<file path="src/rtl/down_counter_timer.sv">
// Programmable down-counting timer with prescaler, one-shot/auto-reload
// modes and a registered one-cycle terminal-count pulse.
module down_counter_timer #(
  parameter int WIDTH = 16,
  parameter int PS_W  = 8
) (
  input  logic             clk,
  input  logic             rst,
  input  logic             en,
  input  logic             load,
  input  logic [WIDTH-1:0] load_val,
  input  logic [PS_W-1:0]  prescale,
  input  logic             auto_reload,
  input  logic             stop,
  output logic [WIDTH-1:0] count,
  output logic             tc,
  output logic             busy,
  output logic             expired
);

  localparam logic [1:0] ST_IDLE    = 2'd0;
  localparam logic [1:0] ST_RUN     = 2'd1;
  localparam logic [1:0] ST_EXPIRED = 2'd2;

  localparam logic [WIDTH-1:0] CNT_ONE = {{(WIDTH-1){1'b0}}, 1'b1};
  localparam logic [PS_W-1:0]  PS_ONE  = {{(PS_W-1){1'b0}}, 1'b1};

  logic [1:0]       state, state_nxt;
  logic [WIDTH-1:0] count_nxt;
  logic             tc_nxt;
  logic [PS_W-1:0]  ps_cnt, ps_cnt_nxt;
  logic [WIDTH-1:0] reload_reg, reload_nxt;
  logic [PS_W-1:0]  ps_reg, ps_reg_nxt;
  logic             ar_reg, ar_nxt;
  logic             tick;

  // A tick happens only while running, enabled, and the prescaler wraps.
  assign tick = (state == ST_RUN) && en && (ps_cnt == ps_reg);

  // Status flags come straight from the state register, so no input reaches them combinationally.
  assign busy    = (state == ST_RUN);
  assign expired = (state == ST_EXPIRED);

  // Next-state logic: stop beats load, load beats a tick; tc defaults low so it only lasts one cycle.
  always_comb begin
    state_nxt  = state;
    count_nxt  = count;
    tc_nxt     = 1'b0;
    ps_cnt_nxt = ps_cnt;
    reload_nxt = reload_reg;
    ps_reg_nxt = ps_reg;
    ar_nxt     = ar_reg;
    if (stop) begin
      state_nxt  = ST_IDLE;
      ps_cnt_nxt = '0;
    end else if (load) begin
      count_nxt  = load_val;
      reload_nxt = load_val;
      ps_reg_nxt = prescale;
      ar_nxt     = auto_reload;
      ps_cnt_nxt = '0;
      state_nxt  = ST_RUN;
    end else if ((state == ST_RUN) && en) begin
      if (tick) begin
        ps_cnt_nxt = '0;
        if (count != '0) begin
          count_nxt = count - CNT_ONE;
        end else begin
          tc_nxt = 1'b1;
          if (ar_reg) begin
            count_nxt = reload_reg;
          end else begin
            state_nxt = ST_EXPIRED;
          end
        end
      end else begin
        ps_cnt_nxt = ps_cnt + PS_ONE;
      end
    end
  end

  // State registers with asynchronous active-low reset.
  always_ff @(posedge clk or negedge rst) begin
    if (!rst) begin
      state      <= ST_IDLE;
      count      <= '0;
      tc         <= 1'b0;
      ps_cnt     <= '0;
      reload_reg <= '0;
      ps_reg     <= '0;
      ar_reg     <= 1'b0;
    end else begin
      state      <= state_nxt;
      count      <= count_nxt;
      tc         <= tc_nxt;
      ps_cnt     <= ps_cnt_nxt;
      reload_reg <= reload_nxt;
      ps_reg     <= ps_reg_nxt;
      ar_reg     <= ar_nxt;
    end
  end

endmodule

</file>
<file path="config.mk">
export PLATFORM = ihp-sg13g2
export DESIGN_NAME = down_counter_timer
export DESIGN_NICKNAME = d
export VERILOG_FILES = /design/src/rtl/down_counter_timer.sv
export SDC_FILE = /design/constraint.sdc
export NUM_CORES = 1
export LEC_CHECK = 0
export BUFFER_PORTS_ARGS = -buffer_cell sg13g2_buf_1
export CORE_MARGIN = 22
export CORE_UTILIZATION = 56
export CTS_BUF_LIST = sg13g2_buf_16
export DETAILED_ROUTE_END_ITERATION = 6
export PLACE_DENSITY = 0.91
export SYNTH_ARGS = -nofsm -noshare
export SYNTH_HDL_FRONTEND = slang
export SYNTH_SLANG_ARGS = --single-unit
</file>
<file path="constraint.sdc">
create_clock -name clk -period 1.7 [get_ports clk]
set_input_delay 0.255 -clock clk [delete_from_list [all_inputs] [get_ports clk]]
set_output_delay 0.255 -clock clk [all_outputs]
set_load 0.05 [all_outputs]
</file>
<file path="ihp-sg13g2_excerpts/config.mk">
# Excerpt of ihp-sg13g2/config.mk
# The design's config.mk overrides what is set with ?=.
export DONT_USE_CELLS += \
sg13g2_lgcp_1 \
sg13g2_sighold \
sg13g2_slgcp_1 \
sg13g2_dfrbp_2
export IO_PLACER_V ?= Metal2
export IO_PLACER_H ?= Metal3
export MIN_ROUTING_LAYER    ?= Metal2
export MAX_ROUTING_LAYER    ?= Metal5
</file>
<file path="ihp-sg13g2_excerpts/tech.lef">
# Excerpt of ihp-sg13g2/lef/sg13g2_tech.lef
LAYER Metal2
  TYPE ROUTING ;
  DIRECTION VERTICAL ;
  PITCH 0.48 ;
  WIDTH 0.20 ;
END Metal2
LAYER Metal3
  TYPE ROUTING ;
  DIRECTION HORIZONTAL ;
  PITCH 0.42 ;
  WIDTH 0.20 ;
END Metal3
LAYER Metal4
  TYPE ROUTING ;
  DIRECTION VERTICAL ;
  PITCH 0.48 ;
  WIDTH 0.20 ;
END Metal4
LAYER Metal5
  TYPE ROUTING ;
  DIRECTION HORIZONTAL ;
  PITCH 0.42 ;
  WIDTH 0.20 ;
END Metal5
# Excerpt of ihp-sg13g2/lef/sg13g2_stdcell.lef
SITE CoreSite
  CLASS CORE ;
  SIZE 0.48 BY 3.78 ;
END CoreSite
</file>
<file path="ihp-sg13g2_excerpts/setRC.tcl">
# Excerpt of ihp-sg13g2/setRC.tcl
# kohm/um and pF/um, for estimates until the routed wires are extracted.
set_layer_rc -layer Metal2 -resistance 2.53519E-03 -capacitance 1.69121E-04
set_layer_rc -layer Metal3 -resistance 1.54329E-03 -capacitance 1.82832E-04
set_layer_rc -layer Metal4 -resistance 6.31424E-04 -capacitance 1.66454E-04
set_layer_rc -layer Metal5 -resistance 6.84051E-04 -capacitance 8.57431E-05
set_wire_rc -signal -resistance 2.07259E-03 -capacitance 1.73072E-04
set_wire_rc -clock -resistance 2.48603E-03 -capacitance 1.44812E-04
</file>
<file path="ihp-sg13g2_excerpts/cells.lib">
/* Parts of the Liberty data used for synthesis and timing (excerpt, values as in the source). It
   holds, for a selection of cell families, the type with the most total area after synthesis. Some
   cells of the worst setup path after synthesis are included. Delay tables are given for some arcs
   of that path, cut to the rows and columns near its slews and loads. Further tables are examples,
   with their first few index points only. Other cells, attributes and tables are omitted. */
/* ihp-sg13g2/lib/sg13g2_stdcell_typ_1p20V_25C.lib */
library (sg13g2_stdcell_typ_1p20V_25C) {
  delay_model : table_lookup;
  capacitive_load_unit (1,pf);
  leakage_power_unit : "1pW";
  time_unit : "1ns";
  voltage_unit : "1V";
  nom_temperature : 25;
  nom_voltage : 1.2;
  operating_conditions (sg13g2_stdcell_typ_1p20V_25C) {
    process : 1;
    temperature : 25;
    voltage : 1.2;
  }
  lu_table_template (TIMING_DELAY_7x7ds1) {
    variable_1 : input_net_transition;
    variable_2 : total_output_net_capacitance;
  }
  power_lut_template (passive_POWER_7x1ds1) {
    variable_1 : input_transition_time;
  }
  cell (sg13g2_buf_8) {
    area : 23.5872;
    pin (X) {
      direction : "output";
      function : "A";
      timing () {
        related_pin : "A";
        timing_sense : positive_unate;
        timing_type : combinational;
        cell_rise (TIMING_DELAY_7x7ds1) {
          index_1 ("0.0186, 0.0966, 0.174");
          index_2 ("0.001, 0.1872");
          values ( \
            "0.0558704, 0.128711", \
            "0.0936785, 0.167695", \
            "0.118276, 0.194256" \
          );
        }
      }
    }
    pin (A) {
      direction : "input";
      capacitance : 0.00856578;
      rise_capacitance : 0.00870885;
      fall_capacitance : 0.00842272;
    }
  }
  cell (sg13g2_dfrbpq_1) {
    area : 48.9888;
    cell_leakage_power : 510.516;
    pin (Q) {
      direction : "output";
      function : "IQ";
      timing () {
        related_pin : "CLK";
        timing_sense : non_unate;
        timing_type : rising_edge;
        cell_fall (TIMING_DELAY_7x7ds1) {
          index_1 ("0.0186, 0.0966");
          index_2 ("0.0648, 0.108");
          values ( \
            "0.300859, 0.396453", \
            "0.338701, 0.434144" \
          );
        }
      }
    }
    pin (CLK) {
      direction : "input";
      capacitance : 0.00276968;
      rise_capacitance : 0.00296935;
      fall_capacitance : 0.00253673;
      internal_power () {
        rise_power (passive_POWER_7x1ds1) {
          index_1 ("0.0186, 0.0966");
          values ( \
            "0.0110468, 0.0106605" \
          );
        }
      }
    }
    pin (D) {
      direction : "input";
      capacitance : 0.00141962;
      rise_capacitance : 0.00140953;
      fall_capacitance : 0.00142972;
    }
    pin (RESET_B) {
      direction : "input";
      capacitance : 0.00508666;
      rise_capacitance : 0.00509659;
      fall_capacitance : 0.00507838;
    }
    ff (IQ,IQN) {
      clear : "RESET_B'";
      clocked_on : "CLK";
      next_state : "D";
    }
  }
  cell (sg13g2_mux2_1) {
    area : 18.144;
    cell_leakage_power : 246.339;
    pin (X) {
      direction : "output";
      function : "(!S*A0)+(S*A1)";
    }
    pin (A0) {
      direction : "input";
      capacitance : 0.00278055;
      rise_capacitance : 0.00282301;
      fall_capacitance : 0.00273808;
    }
    pin (A1) {
      direction : "input";
      capacitance : 0.00288461;
      rise_capacitance : 0.0029269;
      fall_capacitance : 0.00284232;
    }
    pin (S) {
      direction : "input";
      capacitance : 0.00505031;
      rise_capacitance : 0.00509659;
      fall_capacitance : 0.00500403;
    }
  }
  cell (sg13g2_nand2_1) {
    area : 7.2576;
    cell_leakage_power : 81.2456;
    pin (Y) {
      direction : "output";
      function : "!(A*B)";
    }
    pin (A) {
      direction : "input";
      capacitance : 0.00288593;
      rise_capacitance : 0.00292764;
      fall_capacitance : 0.00284422;
    }
    pin (B) {
      direction : "input";
      capacitance : 0.00297812;
      rise_capacitance : 0.00309603;
      fall_capacitance : 0.0028602;
    }
  }
  cell (sg13g2_nand4_1) {
    area : 10.8864;
    pin (Y) {
      direction : "output";
      function : "!(A*B*C*D)";
      timing () {
        related_pin : "D";
        timing_sense : negative_unate;
        timing_type : combinational;
        cell_fall (TIMING_DELAY_7x7ds1) {
          index_1 ("0.0186, 0.0966, 0.174");
          index_2 ("0.001, 0.0234, 0.039");
          values ( \
            "0.0829563, 0.26089, 0.383439", \
            "0.108794, 0.289985, 0.412895", \
            "0.1265, 0.313436, 0.436884" \
          );
        }
      }
    }
    pin (A) {
      direction : "input";
      capacitance : 0.00287103;
      rise_capacitance : 0.00290247;
      fall_capacitance : 0.00283958;
    }
    pin (B) {
      direction : "input";
      capacitance : 0.00301034;
      rise_capacitance : 0.00310698;
      fall_capacitance : 0.00291369;
    }
    pin (C) {
      direction : "input";
      capacitance : 0.00302907;
      rise_capacitance : 0.00313842;
      fall_capacitance : 0.00291972;
    }
    pin (D) {
      direction : "input";
      capacitance : 0.00299934;
      rise_capacitance : 0.00312127;
      fall_capacitance : 0.00287742;
    }
  }
  cell (sg13g2_nor3_2) {
    area : 16.3296;
    pin (Y) {
      direction : "output";
      function : "!(A+B+C)";
      timing () {
        related_pin : "C";
        timing_sense : negative_unate;
        timing_type : combinational;
        cell_rise (TIMING_DELAY_7x7ds1) {
          index_1 ("0.0186, 0.0966, 0.174, 0.3294");
          index_2 ("0.001, 0.0468");
          values ( \
            "0.0462979, 0.253526", \
            "0.0695274, 0.282839", \
            "0.0837911, 0.313448", \
            "0.103388, 0.372808" \
          );
        }
      }
    }
    pin (A) {
      direction : "input";
      capacitance : 0.00575969;
      rise_capacitance : 0.00569391;
      fall_capacitance : 0.00582547;
    }
    pin (B) {
      direction : "input";
      capacitance : 0.0057518;
      rise_capacitance : 0.00575015;
      fall_capacitance : 0.00575344;
    }
    pin (C) {
      direction : "input";
      capacitance : 0.00557185;
      rise_capacitance : 0.00574315;
      fall_capacitance : 0.00540054;
    }
  }
  cell (sg13g2_nor4_2) {
    area : 21.7728;
    pin (Y) {
      direction : "output";
      function : "!(A+B+C+D)";
      timing () {
        related_pin : "A";
        timing_sense : negative_unate;
        timing_type : combinational;
        cell_rise (TIMING_DELAY_7x7ds1) {
          index_1 ("0.174, 0.3294, 0.6408");
          index_2 ("0.001, 0.0468, 0.078");
          values ( \
            "0.153314, 0.431654, 0.616906", \
            "0.175937, 0.465974, 0.651832", \
            "0.202236, 0.523651, 0.715443" \
          );
        }
      }
    }
    pin (A) {
      direction : "input";
      capacitance : 0.00575888;
      rise_capacitance : 0.00569235;
      fall_capacitance : 0.0058254;
    }
    pin (B) {
      direction : "input";
      capacitance : 0.00571716;
      rise_capacitance : 0.00569981;
      fall_capacitance : 0.0057345;
    }
    pin (C) {
      direction : "input";
      capacitance : 0.00567206;
      rise_capacitance : 0.00570015;
      fall_capacitance : 0.00564397;
    }
    pin (D) {
      direction : "input";
      capacitance : 0.00553397;
      rise_capacitance : 0.00571868;
      fall_capacitance : 0.00534926;
    }
  }
  cell (sg13g2_o21ai_1) {
    area : 9.072;
    cell_leakage_power : 126.64;
    pin (Y) {
      direction : "output";
      function : "!((A1+A2)*B1)";
    }
    pin (A1) {
      direction : "input";
      capacitance : 0.00337155;
      rise_capacitance : 0.00346418;
      fall_capacitance : 0.00327892;
    }
    pin (A2) {
      direction : "input";
      capacitance : 0.0033406;
      rise_capacitance : 0.00352754;
      fall_capacitance : 0.00315366;
    }
    pin (B1) {
      direction : "input";
      capacitance : 0.00320963;
      rise_capacitance : 0.00329962;
      fall_capacitance : 0.00311964;
    }
  }
  cell (sg13g2_or3_2) {
    area : 14.5152;
    pin (X) {
      direction : "output";
      function : "(A+B+C)";
      timing () {
        related_pin : "B";
        timing_sense : positive_unate;
        timing_type : combinational;
        cell_rise (TIMING_DELAY_7x7ds1) {
          index_1 ("0.0966, 0.174, 0.3294");
          index_2 ("0.001, 0.0468, 0.078");
          values ( \
            "0.114122, 0.187619, 0.231351", \
            "0.143737, 0.219537, 0.263175", \
            "0.187132, 0.267618, 0.311105" \
          );
        }
      }
    }
    pin (A) {
      direction : "input";
      capacitance : 0.00258569;
      rise_capacitance : 0.00259398;
      fall_capacitance : 0.00257739;
    }
    pin (B) {
      direction : "input";
      capacitance : 0.00252154;
      rise_capacitance : 0.00255633;
      fall_capacitance : 0.00248675;
    }
    pin (C) {
      direction : "input";
      capacitance : 0.00239671;
      rise_capacitance : 0.002495;
      fall_capacitance : 0.00229842;
    }
  }
  cell (sg13g2_or4_1) {
    area : 14.5152;
    pin (X) {
      direction : "output";
      function : "(A+B+C+D)";
      timing () {
        related_pin : "B";
        timing_sense : positive_unate;
        timing_type : combinational;
        cell_rise (TIMING_DELAY_7x7ds1) {
          index_1 ("0.0186, 0.0966");
          index_2 ("0.001, 0.0234");
          values ( \
            "0.0667696, 0.135036", \
            "0.108124, 0.176745" \
          );
        }
      }
    }
    pin (A) {
      direction : "input";
      capacitance : 0.00258785;
      rise_capacitance : 0.00260102;
      fall_capacitance : 0.00257468;
    }
    pin (B) {
      direction : "input";
      capacitance : 0.00249715;
      rise_capacitance : 0.00253225;
      fall_capacitance : 0.00246206;
    }
    pin (C) {
      direction : "input";
      capacitance : 0.00246439;
      rise_capacitance : 0.00251537;
      fall_capacitance : 0.00241342;
    }
    pin (D) {
      direction : "input";
      capacitance : 0.00238229;
      rise_capacitance : 0.00248657;
      fall_capacitance : 0.00227801;
    }
  }
}
</file>
-- The excerpt's cells in the synthesized netlist
- instances and area (cell type ; number ; total area (um2)):
    dfrbpq_1 ; 52 ; 2547.4
    mux2_1 ; 19 ; 344.7
    nand2_1 ; 29 ; 210.5
    o21ai_1 ; 19 ; 172.4
    nand4_1 ; 7 ; 76.2
    or4_1 ; 4 ; 58.1
    nor4_2 ; 2 ; 43.5
    buf_8 ; 1 ; 23.6
    nor3_2 ; 1 ; 16.3
    or3_2 ; 1 ; 14.5
    types not in the excerpt (21) ; 149 ; 1422.1
    all cells ; 284 ; 4929.3

-- Slew, load and delay along the worst setup path after synthesis
No wires, ideal clock.
- kind: register to register
- clock arrival at the launching flip-flop: 0.0000 ns
- arcs (cell type ; pins ; edges ; input slew (ns) ; output load (pF) ; arc delay (ns) ; output arrival (ns)):
    dfrbpq_1 ; CLK->Q ; rise->fall ; 0.0000 ; 0.0699 ; 0.3031 ; 0.3031
    nor4_2 ; A->Y ; fall->rise ; 0.2172 ; 0.0150 ; 0.2457 ; 0.5488
    nand3_1 ; C->Y ; rise->fall ; 0.2021 ; 0.0167 ; 0.2122 ; 0.7610
    nor3_2 ; C->Y ; fall->rise ; 0.1696 ; 0.0140 ; 0.1481 ; 0.9090
    or3_2 ; B->X ; rise->rise ; 0.1418 ; 0.0087 ; 0.1440 ; 1.0530
    buf_8 ; A->X ; rise->rise ; 0.0369 ; 0.0288 ; 0.0756 ; 1.1287
    or4_1 ; B->X ; rise->rise ; 0.0286 ; 0.0031 ; 0.0785 ; 1.2072
    nand4_1 ; D->Y ; rise->fall ; 0.0270 ; 0.0014 ; 0.0892 ; 1.2964
- data arrival time: 1.2964 ns
- required time: 1.5670 ns
- setup slack: 0.2706 ns

==> reports/results.tsv <==
stage	metric	value	unit
critical_path	R2R Setup Slk	0.10	ns
sta	skew final	0.006787	ns
clock_network	clk sink count	52	
global_routing	largest net degree at the start of global routing	9	
worst_hold_path	Hold WC Path Type	input pin to register	
placed_design	HPWL Detailed	7738	µm
worst_hold_path	Hold Path Stages	3	
sta	setup_tns	0	ns
sta	max frequency	625.8	MHz
critical_path	Worst Path Arrival	1.63	ns
critical_path	R2R cell count	7	
logic_synthesis	Yosys cell types	31	
floorplanning	Die X	137.8	µm
worst_hold_path	Hold Startpoint	load_val[7]	
clock_network	H-tree depth	3	
critical_path	Critical Path Start Type	register	
pwr	maximum vdd drop	5.160	mV
global_routing	Tot GR Track Use	7.525	%
status	outcome	completed	
global_routing	first-pass GRT wire length	16210	µm
clock_network	hold buffers post-CTS	0	
placed_design	Placed Instance Area	0.005372	mm²
sta	Slew HR	88.05	%
detailed_routing	1st-pass router iterations	4	
detailed_routing	Detailed Route Iter0 Violations	153	
logic_synthesis	syn nets	314	
floorplanning	Cell Rows	24	
floorplanning	io pins	49	
clock_network	Clk Latency, worst-skew pair	0.16	ns
sta	Fin. Hold Viols	0	
clock_network	Root Driver	buf_16	
clock_network	setup bufs post-CTS	0	
sta	max-fanout violation count	0	
worst_hold_path	hold endpoint	reload_reg[7]$_DFFE_PN0P_	
logic_synthesis	Mapped Cells	284	
job	number of max-cap violations	0	
critical_path	Crit. End Element	register	
logic_synthesis	post-synthesis simple-gate area fraction	24.29	%
floorplanning	n_taps	0	
sta	Tmin final	1.598	ns
critical_path	Worst Path Required	1.73	ns
logic_synthesis	post-synthesis compound-gate area fraction	9.231	%
sta	Worst Tran Pin Value	0.2995	ns
detailed_routing	via/cell ratio	6.914	
clock_network	CTS tree	built	
detailed_routing	routed wire length per instance	28.51	µm
logic_synthesis	main combinational cell family by area after synthesis	simple AND/OR/NAND/NOR gates	
critical_path	RR Endpoint	count[13]$_DFFE_PN0P_	
detailed_routing	WL Metal4	834	µm
global_routing	number of global-route vias before repair	2436	
critical_path	largest driver fanout on the critical path	7	
placed_design	port buffer count	48	
detailed_routing	Remaining DRCs	0	
pwr	leakage	206.2	nW
cells_and_area	most frequent cells in the layout	buf_1, dfrbpq_1, nand2_1, mux2_1, o21ai_1	
critical_path	RR Startpoint	count[8]$_DFFE_PN0P_	
clock_network	clk buf depth	2	
sta	count of final max-slew check failures	0	
placed_design	GPL Wtd Cong	0.5016	
floorplanning	Die Y	137.8	µm
sta	RSZ-0062 raised after global routing	no	
floorplanning	die area	0.01900	mm²
floorplanning	core footprint	0.008491	mm²
clock_network	post-cts repair resize count	0	
cells_and_area	share of cells above drive strength 1	4.722	%
cells_and_area	design area	0.005802	mm²
logic_synthesis	xor/xnor share of the synthesized area	4.417	%
cells_and_area	Final nets	388	
sta	final setup fails	0	
global_routing	initial antenna violation count	0	
sta	Setup WS post-layout	0.1021	ns
logic_synthesis	synth warn	1	
detailed_routing	Post-DRT Antenna Nets	0	
critical_path	WS Path Type	register to register	
clock_network	clock-pin slew on the worst setup and hold paths	0.02	ns
detailed_routing	Post-Route WL	10260	µm
sta	Tcrit/Tclk final	93.99	%
detailed_routing	Vias	2489	
cells_and_area	synthesis-to-layout area growth	17.70	%
cells_and_area	most common cell after layout, fill and taps aside	buf_1	
floorplanning	initial core utilization	58.06	%
placed_design	Placement Setup Slack	0.1418	ns
detailed_routing	Metal3 WL post-DR	4194	µm
pwr	pwr/cell area	583.6	mW/mm²
logic_synthesis	mux share of post-synthesis cell area	6.994	%
detailed_routing	WL Metal2	5191	µm
logic_synthesis	mapped cell area	0.004930	mm²
cells_and_area	ant diodes	0	
global_routing	Congestion Overflow GR	0	
logic_synthesis	Synth Register Bits	52	
logic_synthesis	register area share after synthesis	51.68	%
clock_network	TritonCTS buffer count	9	
logic_synthesis	syn avg cell area	17.36	µm²
-- synth_stat cells (all sizes together) --
master   n  area [µm²]
nand2   29       210.5
a221oi   2       29.03
nand3b   4       50.80
nand3   16       145.2
dfrbpq  52        2547
nand2b   6       54.43
nor3    11       107.0
inv     10       54.43
or4      5       74.39
nor2    18       130.6
o21ai   19       172.4
or3      4       52.62
and2     3       27.22
a21oi   16       145.2
xnor2   11       159.7
mux2    19       344.7
nor4     7       97.98
xor2     4       58.06
or2      5       47.17
a22oi   10       108.5
nor2b   12       108.9
buf     13       112.5
and4     1       14.52
nand4    7       76.20
-- final cells by class --
type	count	area, µm²
clock buffer	9	408.2
clock inverter	4	21.77
fill	387	2689
inverter	10	54.43
multi-input combinational	209	2215
sequential	52	2547
timing repair buffer	76	555.2
-- critical path, cell delays in order (launching register included) --
cell and delay [ns]:
dfrbpq_1 0.23, nor4_2 0.27, nand3_1 0.21, nor3_2 0.19, or3_2 0.21, buf_1 0.13
or4_1 0.12, nand4_1 0.10
-- how the worst max path moves through the flow --
stage,from,endpoint,slack (ns),cells after the start
2_1_floorplan,count[8]$_DFFE_PN0P_,count[13]$_DFFE_PN0P_,0.27,7
3_3_place_gp,en,count[13]$_DFFE_PN0P_,0.21,8
3_5_place_dp,en,count[10]$_DFFE_PN0P_,0.14,8
4_1_cts,count[8]$_DFFE_PN0P_,count[13]$_DFFE_PN0P_,0.16,7
5_1_grt,count[8]$_DFFE_PN0P_,count[13]$_DFFE_PN0P_,0.03,7
6_report,count[8]$_DFFE_PN0P_,count[13]$_DFFE_PN0P_,0.10,7
-- power breakdown --
group          switching, mW  internal (mW)  total (mW)
clock                  0.350          0.776        1.13
combinational          0.242          0.134       0.376
sequential            0.0792           1.80        1.88
total                  0.671           2.71        3.39
-- cells by family after synthesis --
kind of cell | Yosys count
buffers and inverters | 23
flip-flops | 52
XOR/XNOR | 15
AND/OR/NAND/NOR | 128
multiplexers | 19
AO/OA/AOI/OAI | 47
-- metrics by stage --
step | cells | util (%) | power, mW | hold WS (ns)
floorplan | 284 | - | 2.130 | 0.2767
global placement | 347 | 63.27 | 2.250 | 0.2924
detailed placement | 347 | 63.27 | 2.265 | 0.2962
CTS | 360 | 68.33 | 3.402 | 0.2520
global route | 360 | 68.33 | 3.479 | 0.2505
finish | 360 | 68.33 | 3.386 | 0.2647
-- layer usage --
layer   vias to the layer above  part of all wire, %  track usage, %
Metal3                      150                   41           10.63
Metal1                     1196                    -               -
Metal2                     1138                   51           20.78
Metal4                        5                  8.1               0
Metal5                        -                 0.41               0
Note: power is estimated with default switching activity, not from simulation.
